==> src/rtl/d7seg_scan.sv <==
// d7seg_scan: time-multiplexed 7-segment scan controller.
// Keeps a double-buffered hex value. Each digit gets one slot of DIV clocks.
// The first BLANK clocks of a slot drive all digits off to suppress ghosting.
// A new value is promoted to the display buffer only at a frame boundary.
//
// Ports:
//   clk, rst_n   clock, async active-low reset
//   en           scan enable; low holds the scan at slot 0 and blanks outputs
//   load         strobe that captures data/dp_in into the pending buffer
//   data, dp_in  hex value (nibble i feeds digit i) and per-digit decimal points
//   seg, dp, an  registered segments {a..g}, decimal point, one-hot digit enable
//   busy         a pending value has not reached the display buffer yet
//   frame        one-cycle pulse after the last slot of each frame
//
// Optional macro D7SEG_SCAN_LZB_EN turns on leading-zero blanking.
module d7seg_scan #(
  parameter int unsigned NDIG  = 4,
  parameter int unsigned DIV   = 50000,
  parameter int unsigned BLANK = 1000
) (
  input  logic              clk,
  input  logic              rst_n,
  input  logic              en,
  input  logic              load,
  input  logic [4*NDIG-1:0] data,
  input  logic [NDIG-1:0]   dp_in,
  output logic [6:0]        seg,
  output logic              dp,
  output logic [NDIG-1:0]   an,
  output logic              busy,
  output logic              frame
);

  localparam int unsigned DW = 4 * NDIG;
  localparam int unsigned CW = (DIV > 1) ? $clog2(DIV) : 1;
  localparam int unsigned IW = (NDIG > 1) ? $clog2(NDIG) : 1;

  logic [CW-1:0]   cnt_q, cnt_d;
  logic [IW-1:0]   idx_q, idx_d;
  logic            pend_q, pend_d;
  logic [DW-1:0]   pnd_data_q, pnd_data_d;
  logic [NDIG-1:0] pnd_dp_q, pnd_dp_d;
  logic [DW-1:0]   shd_data_q, shd_data_d;
  logic [NDIG-1:0] shd_dp_q, shd_dp_d;
  logic [6:0]      seg_q, seg_d;
  logic            dp_q, dp_d;
  logic [NDIG-1:0] an_q, an_d;
  logic            frame_q, frame_d;

  logic            show_c;
  logic            slot_end_c;
  logic            frame_end_c;
  logic [3:0]      nib_c;

  // Hex nibble to segment pattern {a,b,c,d,e,f,g}
  function automatic logic [6:0] glyph(input logic [3:0] h);
    logic [6:0] g;
    case (h)
      4'h0: g = 7'b1111110;
      4'h1: g = 7'b0110000;
      4'h2: g = 7'b1101101;
      4'h3: g = 7'b1111001;
      4'h4: g = 7'b0110011;
      4'h5: g = 7'b1011011;
      4'h6: g = 7'b1011111;
      4'h7: g = 7'b1110000;
      4'h8: g = 7'b1111111;
      4'h9: g = 7'b1111011;
      4'hA: g = 7'b1110111;
      4'hB: g = 7'b0011111;
      4'hC: g = 7'b1001110;
      4'hD: g = 7'b0111101;
      4'hE: g = 7'b1101111;
      default: g = 7'b1000111;
    endcase
    return g;
  endfunction

  // SHOW phase qualifier; with no blank window every cycle is SHOW
  if (BLANK == 0) begin : g_noblank
    assign show_c = 1'b1;
  end else begin : g_blank
    assign show_c = (cnt_q >= CW'(BLANK));
  end

  assign slot_end_c  = (cnt_q == CW'(DIV - 1));
  assign frame_end_c = slot_end_c && (idx_q == IW'(NDIG - 1));
  assign nib_c       = 4'(shd_data_q >> {idx_q, 2'b00});

`ifdef D7SEG_SCAN_LZB_EN
  logic lz_c;
  // Digit idx is a leading zero when it and every higher nibble are zero
  assign lz_c = (idx_q != '0) && ((shd_data_q >> {idx_q, 2'b00}) == '0);
`endif

  // Next-state and output decode
  always_comb begin
    cnt_d      = cnt_q;
    idx_d      = idx_q;
    pend_d     = pend_q;
    pnd_data_d = pnd_data_q;
    pnd_dp_d   = pnd_dp_q;
    shd_data_d = shd_data_q;
    shd_dp_d   = shd_dp_q;
    seg_d      = '0;
    dp_d       = 1'b0;
    an_d       = '0;
    frame_d    = 1'b0;

    if (en) begin
      if (slot_end_c) begin
        cnt_d = '0;
        idx_d = frame_end_c ? '0 : idx_q + IW'(1);
      end else begin
        cnt_d = cnt_q + CW'(1);
      end
      frame_d = frame_end_c;
      if (show_c) begin
        an_d[idx_q] = 1'b1;
        seg_d       = glyph(nib_c);
        dp_d        = shd_dp_q[idx_q];
`ifdef D7SEG_SCAN_LZB_EN
        if (lz_c) seg_d = '0;
`endif
      end
    end else begin
      cnt_d = '0;
      idx_d = '0;
    end

    // Promote only at frame boundaries (or any time while idle) to avoid tearing
    if ((!en || frame_end_c) && pend_q) begin
      shd_data_d = pnd_data_q;
      shd_dp_d   = pnd_dp_q;
      pend_d     = 1'b0;
    end

    // A load in the promotion cycle lands in pending after the old value moves
    if (load) begin
      pnd_data_d = data;
      pnd_dp_d   = dp_in;
      pend_d     = 1'b1;
    end
  end

  // State registers
  always_ff @(posedge clk or negedge rst_n) begin
    if (!rst_n) begin
      cnt_q      <= '0;
      idx_q      <= '0;
      pend_q     <= 1'b0;
      pnd_data_q <= '0;
      pnd_dp_q   <= '0;
      shd_data_q <= '0;
      shd_dp_q   <= '0;
      seg_q      <= '0;
      dp_q       <= 1'b0;
      an_q       <= '0;
      frame_q    <= 1'b0;
    end else begin
      cnt_q      <= cnt_d;
      idx_q      <= idx_d;
      pend_q     <= pend_d;
      pnd_data_q <= pnd_data_d;
      pnd_dp_q   <= pnd_dp_d;
      shd_data_q <= shd_data_d;
      shd_dp_q   <= shd_dp_d;
      seg_q      <= seg_d;
      dp_q       <= dp_d;
      an_q       <= an_d;
      frame_q    <= frame_d;
    end
  end

  assign seg   = seg_q;
  assign dp    = dp_q;
  assign an    = an_q;
  assign busy  = pend_q;
  assign frame = frame_q;

endmodule

==> config.mk <==
export PLATFORM = ihp-sg13g2
export DESIGN_NAME = d7seg_scan
export DESIGN_NICKNAME = d
export VERILOG_FILES = /design/src/rtl/d7seg_scan.sv
export SDC_FILE = /design/constraint.sdc
export NUM_CORES = 1
export LEC_CHECK = 0
export BUFFER_PORTS_ARGS = -buffer_cell sg13g2_buf_2
export CORE_ASPECT_RATIO = 1.2
export CORE_MARGIN = 18
export CORE_UTILIZATION = 52
export DETAILED_ROUTE_END_ITERATION = 10
export PLACE_DENSITY = 0.75
export RECOVER_POWER = 100
export SLEW_MARGIN = 20
export SYNTH_ARGS = -nofsm -noshare
export SYNTH_HDL_FRONTEND = slang
export SYNTH_SLANG_ARGS = --single-unit
==> constraint.sdc <==
create_clock -name clk -period 2.75 [get_ports clk]
set_clock_uncertainty 0.05 [all_clocks]
set_input_delay 0.55 -clock clk [delete_from_list [all_inputs] [get_ports clk]]
set_output_delay 0.55 -clock clk [all_outputs]
set_load 0.05 [all_outputs]
# --- Yosys cells after proc, flatten, opt, wreduce, memory -nomap -nowiden ---
# Memory sizes are Yosys's and may differ from the RTL's.
# Index checks and enable logic that the tools add are counted.
totals:
  regBits: 72
  elab_cells: 45
  in_bits: 24
  memories: 1
  mem_bits_ro: 112
  output_inout_bits: 14
memory_table:
  columns: ["name", "words", "word_bits", "rd", "rd_clocked_by_memory_dff", "wr", "line_no", "rtl"]
  rows:
  - ["(name not given)", 16, 7, 1, 0, 0, "58", "case (h)"]
classes:
  n_addsub: 2
  shifts: 1
  n_eq_ne: 3
  reduce_logical: 6
  muxes: 18
  n_lt_le_gt_ge: 3
ops:
  columns: ["cell", "n"]
  rows:
  - ["16-bit 2-to-1 mux", 2]
  - ["16-bit by 1-bit adder with 16-bit output (second input constant)", 1]
  - ["16-bit == test (second input constant)", 1]
  - ["16-bit by 10-bit greater-or-equal comparator with 1-bit output (second input constant)", 1]
  - ["16-bit by 4-bit right shift with 4-bit output", 1]
  - ["7-bit 2-to-1 mux", 2]
  - ["4-bit 2-to-1 mux", 2]
  - ["1-bit 2-to-1 mux", 7]
  - ["2-bit 2-to-1 mux", 3]
  - ["1-bit logical AND", 3]
  - ["2-bit by 3-bit < comparator with 1-bit output (second input constant)", 1]
  - ["2-bit by 1-bit adder with 2-bit output (second input constant)", 1]
  - ["1-bit binary-select mux with 2-bit select", 1]
  - ["1-bit demux with 2-bit select", 1]
  - ["2-bit == test (second input constant)", 1]
  - ["2-bit by 1-bit greater-or-equal comparator with 1-bit output (second input constant)", 1]
  - ["2-bit by 1-bit inequality test with 1-bit output (second input constant)", 1]
  - ["2-bit nonzero test", 1]
  - ["1-bit zero test", 1]
  - ["1-bit logical OR", 1]

# --- Depth between registers and ports, before layout ---
# Gate-level depths: netlist (run 1).
depth:
  ltp_word: 6
  mapped_depth: 7
  mapped_depth_nobuf: 5

# --- Worst setup path before layout (run 1) ---
# OpenSTA, ideal clock, no wires.
synth_path:
  path_type: "register to register"
  start: "register idx_q[0]"
  end: "register seg_q[3] (netlist: seg[3])"
  required_time_ns: 2.576
  path_slack_ns: 1.448
  t_arrival_ns: 1.128
  path_stages_with_launch: 8
  path_cell_list: "dfrbpq_1 buf_2 mux4_1 buf_1 inv_1 nor2_1 a221oi_1 nor2b_1"
synth_via:
  elab_chain_cells: 4
synth_rtl:
  columns: ["item", "line_no", "rtl"]
  rows:
  - ["start, declared", "39", "logic [IW-1:0] idx_q, idx_d;"]
  - ["start signal, assigned", "162", "idx_q <= idx_d;"]
  - ["16-bit by 4-bit right shift with 4-bit output", "88", "assign nib_c = 4'(shd_data_q >> {idx_q, 2'b00});"]
  - ["memory read 16 x 7 bit", null, null]
  - ["7-bit 2-to-1 mux", "118", "if (show_c) begin"]
  - ["7-bit 2-to-1 mux", "110", "if (en) begin"]
  - ["net seg_d[3]", "45", "logic [6:0] seg_q, seg_d;"]
  - ["end signal, assigned", "168", "seg_q <= seg_d;"]
  - ["end, declared", "45", null]
# The timed path passes the listed nets, and every way through them passes these cells.
# A chain may end at the register's enable or synchronous reset.

# --- Worst setup path after layout (run 1) ---
layout_path:
  start: "register idx_q[0]"
  end: "register shd_data_q[14]"
layout_via:
  elab_chain_cells: 4
layout_rtl:
  columns: ["item", "line_no", "rtl"]
  rows:
  - ["2-bit == test", "87", "assign frame_end_c = slot_end_c && (idx_q == IW'(NDIG - 1));"]
  - ["1-bit logical AND", "87", null]
  - ["1-bit logical OR", "132", "if ((!en || frame_end_c) && pend_q) begin"]
  - ["1-bit logical AND", "132", null]
  - ["end signal, assigned", "166", "shd_data_q <= shd_data_d;"]
  - ["end, declared", "43", "logic [DW-1:0] shd_data_q, shd_data_d;"]
# Every way passes these cells.

==> insert_results.sql, run 1 <==
INSERT INTO impl_metrics (metric_group, metric, value, unit) VALUES
('worst_hold_path', 'min_delay_startpoint', 'pnd_data_q[7]', ''),
('logic_synthesis', 'postSynthRegisterBits', '72', ''),
('power', 'leak', '308', 'nW'),
('outcome', 'violations', 'max-fanout violations', ''),
('cts', 'clkTransAtPathRegs', '0.03', 'ns'),
('worst_setup_path', 'critical_path_required', '2.92', 'ns'),
('timing', 'finalSetupViolations', '0', ''),
('logic_synthesis', 'synth_cell_type_count', '29', ''),
('logic_synthesis', 'yosys.area.top_type', 'dfrbpq_1', ''),
('detailed_routing', 'metal2_routed_length', '4020', 'um'),
('detailed_routing', 'post-route-drc-count', '0', ''),
('outcome', 'outcome', 'finished with violations', ''),
('logic_synthesis', 'synth.avg_cell_area', '23.3', 'sq um'),
('grt', 'grt_use_total', '5.97', '%'),
('worst_setup_path', 'r2r.worst_path.cells', '6', ''),
('cells_and_area', 'layout-drive-gt1-share', '11.6', '%'),
('worst_hold_path', 'hold-path-cell-count', '1', ''),
('timing', 'rsz_0062_raised_after_global_routing', 'no', ''),
('floorplan', 'die-width', '131', 'um'),
('detailed_routing', 'number_of_design_rule_violations_left_by_the_first_detailed_router_iteration', '120', ''),
('power', 'clockPowerShare', '29.3', '%'),
('worst_hold_path', 'min-delay-path-class', 'reg2reg', ''),
('logic_synthesis', 'net_count_after_synthesis', '268', ''),
('power', 'power_frac_comb', '7.0', '%'),
('grt', 'grt_pass1_vias', '2074', ''),
('cells_and_area', 'synthToLayoutAreaGrowth', '14.2', '%'),
('detailed_routing', 'drtPass1Iterations', '4', ''),
('timing', 'timing.final.crit_period', '1.76', 'ns'),
('worst_setup_path', 'worstPathMaxFanout', '8', ''),
('logic_synthesis', 'post_synth_inst_count', '244', ''),
('cts', 'cts.repair_timing.setup_buffer_count', '0', ''),
('worst_setup_path', 'worst-setup-path-type', 'reg2reg', ''),
('logic_synthesis', 'synth_xor_xnor_area_share', '4.34', '%'),
('grt', 'grt_first_pass_wirelength', '12500', 'um'),
('worst_setup_path', 'crit_path_end_kind', 'flip-flop', ''),
('floorplan', 'initial_core_util', '52.7', '%'),
('timing', 'final.setup.tns', '0', 'ns'),
('power', 'power.internal', '2.05', 'mW'),
('run', 'maxcap_violations', '0', ''),
('cts', 'clk_root_buffer_cell', 'buf_4', ''),
('placement', 'gpl.final_weighted_congestion', '0.485', ''),
('logic_synthesis', 'synthDominantCellAreaShare', '62.1', '%'),
('timing', 'drv_slew', '0', ''),
('cells_and_area', 'finish.net_count', '338', ''),
('floorplan', 'dieArea', '0.0198', 'sq mm'),
('worst_setup_path', 'critical_path.startpoint_type', 'flip-flop', ''),
('logic_synthesis', 'synth_comb_area_leader', 'multiplexers', ''),
('cts', 'cts_num_sinks', '72', ''),
('worst_setup_path', 'worstPathArrival', '1.93', 'ns'),
('cts', 'ctsHoldBuffers', '0', ''),
('cts', 'cts_repair_resize_count', '0', ''),
('grt', 'grt_remaining_overflow', '0', ''),
('cells_and_area', 'num_antenna_cells', '0', ''),
('worst_setup_path', 'cp_slowest_cell', 'o21ai_1', ''),
('logic_synthesis', 'synth_compound_gate_area_share', '2.20', '%'),
('timing', 'worstMarginPinSlew', '0.479', 'ns'),
('logic_synthesis', 'mappedNetlistArea', '0.00568', 'sq mm'),
('logic_synthesis', 'post_synth_most_frequent_cells', 'dfrbpq_1, mux2_1, nor2_1, nand2_1, xor2_1', ''),
('power', 'irDropWorstVdd', '2.49', 'mV'),
('worst_setup_path', 'critical_path.max_stage_delay', '0.31', 'ns'),
('timing', 'drv_fanout', '1', ''),
('logic_synthesis', 'yosysSeqAreaShare', '62.1', '%'),
('logic_synthesis', 'synth_simple_gate_area_share', '12.8', '%'),
('timing', 'timing.max_slew.rel_slack', '80.9', '%'),
('power', 'power_per_cell_area', '374', 'mW/mm^2'),
('timing', 'timing.fmax', '568', 'MHz'),
('detailed_routing', 'routed-wl-metal4', '234', 'um'),
('placement', 'portBuffers', '37', ''),
('detailed_routing', 'detail-route-antenna-nets', '0', ''),
('worst_setup_path', 'r2r-start', 'idx_q[0]', ''),
('floorplan', 'coreArea', '0.0108', 'sq mm');
worst paths after layout:
| path | slack [ns] | endpoint |
|---|---|---|
| min in group asynchronous | 0.42 | pnd_data_q[11] |
| min | 0.27 | pnd_data_q[7] |
| max | 0.99 | shd_data_q[14] |
| min reg2reg | 0.27 | pnd_data_q[7] |
| max reg2reg | 0.99 | shd_data_q[14] |
| max in group asynchronous | 1.52 | busy |
critical path, delay by kind of cell, from the launching register on:
kind	cells	cell delay [ns]
buffers and inverters	2	0.49
AO/OA/AOI/OAI	1	0.31
flip-flops	1	0.29
multiplexers	1	0.16
AND/OR/NAND/NOR	2	0.34
flip-flops by register name (all words and copies together) (netlist names), 2 cells and up:
name,cells
shd_data_q,16
cnt_q,16
an,4
idx_q,2
pnd_dp_q,4
seg,7
shd_dp_q,4
pnd_data_q,16
cell families (layout without fill, tap and decap cells):
family / after synthesis / count (layout)
simple gates: 82 / 82
mux: 46 / 46
compound gates: 11 / 11
xor+xnor: 17 / 17
buf+inv: 16 / 92
flops: 72 / 72
per-stage QoR:
step | instances | setup WS, ns | cell area, sq um
5_1_grt | 320 | 0.840 | 6490
4_1_cts | 320 | 1.04 | 6540
6_report | 320 | 0.989 | 6490
3_5_place_dp | 295 | 0.969 | 6100
3_3_place_gp | 295 | 1.01 | 6100
2_1_floorplan | 244 | 1.45 | 5680
power groups by stage:
| stage | Combinational (mW) | Sequential (mW) | Clock (mW) |
|---|---|---|---|
| detailed placement | 0.171 | 1.56 | 0 |
| floorplan | 0.124 | 1.55 | 0 |
| finish | 0.169 | 1.54 | 0.711 |
| CTS | 0.171 | 1.55 | 0.728 |
| global route | 0.187 | 1.55 | 0.780 |
| global placement | 0.164 | 1.56 | 0 |
layer usage:
layer / GRT usage, % / part of all wire (%)
Metal5: 0 / 0
Metal2: 16.2 / 53
Metal3: 8.75 / 44
Metal4: 0.0999 / 3.1
final cells by class:
type	instances	area [sq um]
Fill cell	536	4290
Sequential cell	72	3530
Multi-Input combinational cell	156	2020
Timing Repair Buffer	60	472
Clock buffer	17	392
Clock inverter	8	43.5
Inverter	7	38.1
cell usage in the layout, fill, tap and decap left out:
master,count
a21o_1,1
a21oi_1,2
a221oi_1,4
and2_1,4
and3_1,1
and4_1,1
buf_1,40
buf_2,20
buf_4,1
buf_8,16
dfrbpq_1,72
inv_1,15
mux2_1,41
mux4_1,5
nand2_1,10
nand2b_1,7
nand3_1,6
nand4_1,4
nor2_1,31
nor2b_1,2
nor3_1,6
nor4_1,6
o21ai_1,4
or2_1,1
or3_1,1
or4_1,2
xnor2_1,7
xor2_1,10
(Power assumes the default switching activity.)
==> run 2, diff against run 1 <==
CORE_UTILIZATION = 51   (was 52)
PLACE_DENSITY = 0.77   (was 0.75)
clock period = 1.55 ns   (was 2.75 ns; I/O delays follow)
==> run 2 against run 1 <==
Against the previous run:
- largest cell class unchanged
- maximum frequency is 22% higher
- via count down 2.1%
- final area up 0.98%
- combinational power rose by 80%
- register-to-register slack got worse by 0.88 ns
- the run still ends with max-fanout violations unresolved
- first-iteration DRC count is 7.5% lower
- critical path type unchanged
- sequential power increased by 78%
- non-clock buffer count rose by 5
==> insert_results.sql, run 2 (synthesis gave the netlist of run 1 again) <==
INSERT INTO impl_metrics (metric_group, metric, value, unit) VALUES
('power', 'power.internal', '3.65', 'mW'),
('detailed_routing', 'post_drt_via_cell_ratio', '5.81', ''),
('power', 'sequentialPowerShare', '63.5', '%'),
('placement', 'dpl.cell_count', '300', ''),
('cts', 'cts_inserted_buffers', '17', ''),
('outcome', 'violations', 'max-fanout violations', ''),
('detailed_routing', 'post-route-drc-count', '0', ''),
('cells_and_area', 'multi_input_gate_area', '0.00203', 'sq mm'),
('floorplan', 'taps', '0', ''),
('worst_setup_path', 'critical_path_required', '1.71', 'ns'),
('worst_hold_path', 'min_delay_startpoint', 'en', ''),
('cells_and_area', 'finish.net_count', '343', ''),
('timing', 'finalSetupViolations', '0', ''),
('cells_and_area', 'reg_top3', 'cnt_q x16, pnd_data_q x16, shd_data_q x16', ''),
('cts', 'ctsHoldBuffers', '0', ''),
('grt', 'global_route.usage.metal2', '14.3', '%'),
('timing', 'final-hold-violation-count', '0', ''),
('placement', 'post-place-ws', '0.0625', 'ns'),
('power', 'power_frac_comb', '7.1', '%'),
('detailed_routing', 'number_of_design_rule_violations_left_by_the_first_detailed_router_iteration', '111', ''),
('cells_and_area', 'layout_common_cells', 'dfrbpq_1, mux2_1, buf_1', ''),
('cells_and_area', 'fillCellCount', '547', ''),
('cells_and_area', 'layout-drive-gt1-share', '13.2', '%'),
('cts', 'cts-htree-levels', '4', ''),
('timing', 'fin_worst_hold_slack', '0.109', 'ns'),
('cts', 'cts_num_sinks', '72', ''),
('floorplan', 'dieArea', '0.0201', 'sq mm'),
('grt', 'grt_util_metal4', '0.0924', '%'),
('grt', 'grt_pass1_vias', '2010', ''),
('power', 'clockPowerShare', '29.4', '%'),
('grt', 'grt_first_pass_wirelength', '12400', 'um'),
('cts', 'clk_root_buffer_cell', 'buf_4', ''),
('grt', 'grt_antenna_before_repair', '0', ''),
('outcome', 'outcome', 'finished with violations', ''),
('placement', 'place_hpwl', '5820', 'um'),
('floorplan', 'coreArea', '0.0109', 'sq mm'),
('worst_setup_path', 'worst-r2r-setup-slack', '0.11', 'ns'),
('power', 'switching_share', '15.5', '%'),
('worst_setup_path', 'worstPathArrival', '1.60', 'ns'),
('timing', 'timing.fmax', '695', 'MHz'),
('detailed_routing', 'routed_wirelength', '7620', 'um'),
('power', 'netSwitchingPower', '0.668', 'mW'),
('grt', 'metal3_usage', '8.87', '%'),
('cells_and_area', 'synthToLayoutAreaGrowth', '15.4', '%'),
('power', 'total_power', '4.31', 'mW'),
('cells_and_area', 'final-seq-area', '0.00353', 'sq mm'),
('worst_setup_path', 'crit_path_end_kind', 'flip-flop', ''),
('timing', 'final.setup.tns', '0', 'ns'),
('floorplan', 'die-width', '132', 'um'),
('cts', 'cts_buffer_depth', '2', ''),
('grt', 'grt_remaining_overflow', '0', ''),
('timing', 'final_min_period_over_clock_period', '92.8', '%'),
('cells_and_area', 'num_antenna_cells', '0', ''),
('cts', 'tritoncts', 'done', ''),
('placement', 'gpl.final_weighted_congestion', '0.477', ''),
('power', 'power_per_cell_area', '658', 'mW/mm^2'),
('worst_setup_path', 'r2r-start', 'cnt_q[10]', ''),
('placement', 'portBuffers', '37', ''),
('worst_hold_path', 'min-delay-path-class', 'in2reg', ''),
('timing', 'drv_slew', '0', ''),
('power', 'leak', '311', 'nW'),
('timing', 'rsz_0062_raised_after_global_routing', 'no', ''),
('timing', 'layout_setup_ws', '0.111', 'ns'),
('cts', 'clkTransAtPathRegs', '0.03', 'ns'),
('cells_and_area', 'layout.cells.most_common', 'dfrbpq_1', ''),
('detailed_routing', 'drtPass1Iterations', '4', ''),
('worst_setup_path', 'cp-startpoint', 'cnt_q[10]', ''),
('cells_and_area', 'layout.cells.non_filler', '325', ''),
('detailed_routing', 'routedWlPerCell', '23.4', 'um'),
('detailed_routing', 'number_of_vias_in_the_routed_layout', '1887', ''),
('floorplan', 'initial_core_util', '52.2', '%'),
('worst_setup_path', 'worst-setup-path-type', 'reg2reg', ''),
('floorplan', 'std_cell_rows', '30', ''),
('timing', 'timing.max_slew.rel_slack', '89.6', '%'),
('run', 'maxcap_violations', '0', ''),
('grt', 'grt_start_max_net_pins', '17', ''),
('floorplan', 'boundaryPins', '38', ''),
('grt', 'busiest_metal_layer_after_global_routing', 'Metal2', ''),
('timing', 'worstMarginPinSlew', '0.261', 'ns'),
('power', 'irDropWorstVdd', '7.54', 'mV'),
('worst_setup_path', 'critical_path.startpoint_type', 'flip-flop', ''),
('grt', 'grt_use_total', '5.65', '%'),
('timing', 'drv_fanout', '1', ''),
('detailed_routing', 'detail-route-antenna-nets', '0', ''),
('cts', 'insertion_delay', '0.33', 'ns'),
('worst_setup_path', 'worstPathMaxFanout', '6', ''),
('timing', 'timing.final.crit_period', '1.44', 'ns'),
('floorplan', 'chipHeight', '152', 'um');
==> run 2: cell count changes in the layout (fill, tap and decap cells not counted) <==
cell	previous run	this run
nor2_2	0	1
buf_1	40	41
nor4_2	0	1
buf_2	20	23
nor2_1	31	30
buf_4	1	2
nor4_1	6	5
==> run 2: final timing paths <==
path,endpoint,depth (start not counted)
worst max-delay path,shd_data_q[1],6
max in group asynchronous,shd_data_q[10],3
worst min register to register,shd_dp_q[1],1
min in group asynchronous,cnt_q[7],1
worst max register to register,shd_data_q[1],6
worst min-delay path,idx_q[1],2
==> run 2: cell type report <==
class                           instances  area share, %
Timing Repair Buffer                   65           7.95
Inverter                                7          0.581
Sequential cell                        72           53.8
Multi-Input combinational cell        156           31.0
Clock buffer                           17           5.98
Clock inverter                          8          0.664
==> run 2: per-layer routing <==
metal   wire length (um)  vias up
Metal5                 0        -
Metal4                90        0
Metal3              3300       17
Metal2              4230      796
Metal1                 -     1074
==> run 2: critical path, cell delays in order (launching register included) <==
cell	delay, ns
dfrbpq_1	0.22
or4_1	0.25
or4_1	0.18
nor4_2	0.17
o21ai_1	0.17
buf_2	0.15
mux2_1	0.14
==> run 2: power by group through the flow <==
stage / Combinational, mW / Clock [mW] / Sequential, mW
3_5_place_dp: 0.303 / 0 / 2.77
5_1_grt: 0.336 / 1.37 / 2.76
4_1_cts: 0.304 / 1.29 / 2.74
2_1_floorplan: 0.220 / 0 / 2.74
6_report: 0.304 / 1.27 / 2.74
3_3_place_gp: 0.295 / 0 / 2.76
==> run 2: what timing repair did <==
| item | 4_1_cts | 5_1_grt |
|---|---|---|
| resized for setup | 0 | 4 |
| setup buffers | 0 | 0 |
| setup endpoints to repair | 0 | 17 |
==> run 2: stage by stage <==
step	instance area, sq um	util (%)
after CTS	6580	60.4
after detailed placement	6140	56.4
final	6550	60.2
after global placement	6140	56.4
after floorplan	5680	-
after global routing	6550	60.2
==> run 3, diff against run 2 <==
ABC_AREA = 1   (was unset)
CORE_UTILIZATION = 52   (was 51)
PLACE_DENSITY = 0.87   (was 0.77)
==> run 3 against run 2 <==
Against the previous run:
- the flow still finishes with violations (max-fanout violations)
- register-to-register slack worse by 0.03 ns
- final area up 1.5%
- wire length is 20% higher
- non-clock buffer count up 4
- combinational power grew 14%
- area after synthesis up 0.83%
- largest cell class unchanged
==> insert_results.sql, run 3 <==
INSERT INTO impl_metrics (metric_group, metric, value, unit) VALUES
('worst_setup_path', 'worst-setup-path-type', 'reg2reg', ''),
('worst_setup_path', 'critical_path_required', '1.70', 'ns'),
('placement', 'place_hpwl', '6840', 'um'),
('cts', 'cts_num_sinks', '72', ''),
('worst_setup_path', 'timing.critical_path.max_delay_family', 'simple AND/OR/NAND/NOR gates', ''),
('timing', 'drv_slew', '0', ''),
('worst_setup_path', 'r2r-start', 'cnt_q[0]', ''),
('cts', 'ctsHoldBuffers', '0', ''),
('logic_synthesis', 'yosys_warnings', '1', ''),
('timing', 'worstMarginPinSlew', '0.282', 'ns'),
('worst_setup_path', 'cp_slowest_cell', 'dfrbpq_1', ''),
('logic_synthesis', 'yosysSeqAreaShare', '61.6', '%'),
('worst_setup_path', 'worstPathArrival', '1.62', 'ns'),
('cells_and_area', 'reg_top3', 'cnt_q x16, pnd_data_q x16, shd_data_q x16', ''),
('worst_setup_path', 'critPathMostFrequentCell', 'o21ai_1', ''),
('cts', 'insertion_delay', '0.34', 'ns'),
('cells_and_area', 'finish.net_count', '453', ''),
('floorplan', 'taps', '0', ''),
('floorplan', 'initial_core_util', '52.9', '%'),
('placement', 'gpl.final_weighted_congestion', '0.482', ''),
('floorplan', 'coreArea', '0.0108', 'sq mm'),
('timing', 'final-hold-violation-count', '0', ''),
('cells_and_area', 'layout-drive-gt1-share', '11.5', '%'),
('grt', 'grt_pass1_vias', '2495', ''),
('timing', 'finalSetupViolations', '0', ''),
('worst_setup_path', 'cp_cell_sequence', 'nand3_1 > nor2_2 > nand4_1 > o21ai_1 > nand2_1 > buf_2 > buf_1 > o21ai_1', ''),
('cts', 'cts-htree-levels', '4', ''),
('detailed_routing', 'number_of_vias_in_the_routed_layout', '2489', ''),
('outcome', 'outcome', 'finished with violations', ''),
('worst_setup_path', 'r2r.worst_path.cells', '8', ''),
('grt', 'grt_antenna_before_repair', '0', ''),
('grt', 'grt_first_pass_wirelength', '14800', 'um'),
('cells_and_area', 'num_antenna_cells', '0', ''),
('cells_and_area', 'layout.cells.most_common', 'dfrbpq_1', ''),
('power', 'total_power', '4.34', 'mW'),
('worst_setup_path', 'crit_path_end_kind', 'flip-flop', ''),
('logic_synthesis', 'synth_ff_type', 'dfrbpq_1', ''),
('logic_synthesis', 'post_synth_inst_count', '352', ''),
('timing', 'timing.final.crit_period', '1.47', 'ns'),
('worst_hold_path', 'hold_end', 'pnd_data_q[6]', ''),
('grt', 'grt_use_total', '6.89', '%'),
('floorplan', 'std_cell_rows', '30', ''),
('logic_synthesis', 'synthDominantCellAreaShare', '61.6', '%'),
('cts', 'clk_root_buffer_cell', 'buf_4', ''),
('detailed_routing', 'post_drt_via_cell_ratio', '5.72', ''),
('floorplan', 'dieArea', '0.0199', 'sq mm'),
('floorplan', 'die-width', '132', 'um'),
('timing', 'drv_fanout', '1', ''),
('power', 'leak', '299', 'nW'),
('cts', 'tritoncts', 'done', ''),
('worst_hold_path', 'min_delay_startpoint', 'data[6]', ''),
('outcome', 'violations', 'max-fanout violations', ''),
('cells_and_area', 'fillCellCount', '560', ''),
('timing', 'final.setup.tns', '0', 'ns'),
('detailed_routing', 'detail-route-antenna-nets', '0', ''),
('worst_setup_path', 'worstPathMaxFanout', '7', ''),
('logic_synthesis', 'synth.avg_cell_area', '16.3', 'sq um'),
('cts', 'cts_buffer_depth', '2', ''),
('worst_setup_path', 'worst_r2r_endpoint', 'shd_data_q[7]', ''),
('floorplan', 'boundaryPins', '38', ''),
('worst_setup_path', 'path_buf_inv', '2', ''),
('cts', 'cts_inserted_buffers', '17', ''),
('timing', 'timing.fmax', '678', 'MHz'),
('logic_synthesis', 'ys_top_cells_by_area', 'dfrbpq_1, nand2_1, o21ai_1', ''),
('worst_hold_path', 'min-delay-path-class', 'in2reg', ''),
('logic_synthesis', 'net_count_after_synthesis', '376', ''),
('run', 'maxcap_violations', '0', ''),
('detailed_routing', 'number_of_design_rule_violations_left_by_the_first_detailed_router_iteration', '161', ''),
('worst_setup_path', 'critical_path.startpoint_type', 'flip-flop', ''),
('grt', 'grt_remaining_overflow', '0', ''),
('detailed_routing', 'routed_wirelength', '9180', 'um'),
('timing', 'final_min_period_over_clock_period', '95.1', '%'),
('detailed_routing', 'post-route-drc-count', '0', ''),
('logic_synthesis', 'postSynthRegisterBits', '72', ''),
('logic_synthesis', 'yosys.area.top_type', 'dfrbpq_1', ''),
('logic_synthesis', 'synth_cell_type_count', '23', ''),
('grt', 'grt_start_max_net_pins', '17', ''),
('worst_setup_path', 'worst-r2r-setup-slack', '0.08', 'ns'),
('power', 'irDropWorstVdd', '10.4', 'mV'),
('detailed_routing', 'drtPass1Iterations', '5', ''),
('detailed_routing', 'routedWlPerCell', '21.1', 'um'),
('cells_and_area', 'layout_common_cells', 'dfrbpq_1, nand2_1, inv_1', ''),
('cts', 'clkTransAtPathRegs', '0.03', 'ns'),
('floorplan', 'chipHeight', '151', 'um'),
('worst_setup_path', 'critical_path.max_stage_delay', '0.21', 'ns'),
('logic_synthesis', 'post-synth-top-count-cell', 'dfrbpq_1', ''),
('logic_synthesis', 'mappedNetlistArea', '0.00573', 'sq mm'),
('logic_synthesis', 'post_synth_most_frequent_cells', 'dfrbpq_1, nand2_1, inv_1, o21ai_1, nor2_1', ''),
('placement', 'portBuffers', '37', ''),
('timing', 'timing.max_slew.rel_slack', '88.8', '%'),
('cells_and_area', 'synthToLayoutAreaGrowth', '16.1', '%'),
('worst_hold_path', 'hold-path-cell-count', '3', ''),
('power', 'power_per_cell_area', '653', 'mW/mm^2');
[run 3: cell families after synthesis]
family                 after synthesis  share of synthesized area (%)
DFF                                 72                           61.6
buffers and inverters               62                           6.43
and+or+nand+nor                    157                           22.1
AOI/OAI and AO/OA                   61                           9.91
[run 3: per-stage QoR]
stage | std cells | worst slack [ns] | area, sq um | utilization (%) | hold WS [ns]
after global routing | 435 | -0.0480 | 6650 | 61.4 | 0.0620
final | 435 | 0.0759 | 6650 | 61.4 | 0.0851
after global placement | 407 | 0.181 | 6200 | 57.2 | 0.222
after floorplan | 352 | 0.324 | 5730 | - | 0.210
after CTS | 432 | 0.0491 | 6640 | 61.3 | 0.0680
after detailed placement | 407 | 0.0736 | 6200 | 57.2 | 0.231
[run 3: layer usage]
layer / part of all wire (%) / track usage [%] / vias to the layer above / routed length (um)
Metal5: 0 / 0 / - / 0
Metal4: 3.5 / 0.223 / 0 / 317
Metal3: 41 / 9.87 / 54 / 3780
Metal2: 55 / 18.8 / 1079 / 5080
Metal1: - / - / 1356 / -
[run 3: worst max-delay path by stage]
| stage | start | to | slack [ns] | cells after the start |
|---|---|---|---|---|
| final | cnt_q[0] | shd_data_q[7] | 0.08 | 8 |
| after global routing | cnt_q[0] | shd_data_q[9] | -0.05 | 8 |
| after CTS | cnt_q[0] | shd_data_q[9] | 0.05 | 8 |
| after detailed placement | cnt_q[0] | shd_data_q[9] | 0.07 | 8 |
| after global placement | cnt_q[0] | shd_data_q[4] | 0.18 | 8 |
| after floorplan | cnt_q[0] | cnt_q[15] | 0.32 | 7 |
[run 3: worst reg2reg max path: cells and delay by family (launching register included)]
| kind | cells | stage delay [ns] |
|---|---|---|
| and+or+nand+nor | 4 | 0.56 |
| AOI/OAI and AO/OA | 2 | 0.27 |
| buffers and inverters | 2 | 0.25 |
| DFF | 1 | 0.21 |
[run 3: layout make-up]
| type | instances | area, sq um | area share (%) |
|---|---|---|---|
| sequential | 72 | 3530 | 53.0 |
| multi-input combinational | 218 | 1870 | 28.0 |
| timing repair buffer | 69 | 544 | 8.18 |
| clock buffer | 17 | 392 | 5.89 |
| inverter | 51 | 279 | 4.20 |
| clock inverter | 8 | 43.5 | 0.655 |
[run 3: report_power, final]
group	internal [mW]	switching, mW	total [mW]
Combinational	0.116	0.230	0.346
Clock	0.793	0.491	1.28
Sequential	2.67	0.0465	2.71
[run 3: what timing repair did]
action	4_1_cts	5_1_grt
resized for setup	0	5
setup buffers	0	3
endpoints found under the setup margin	0	22
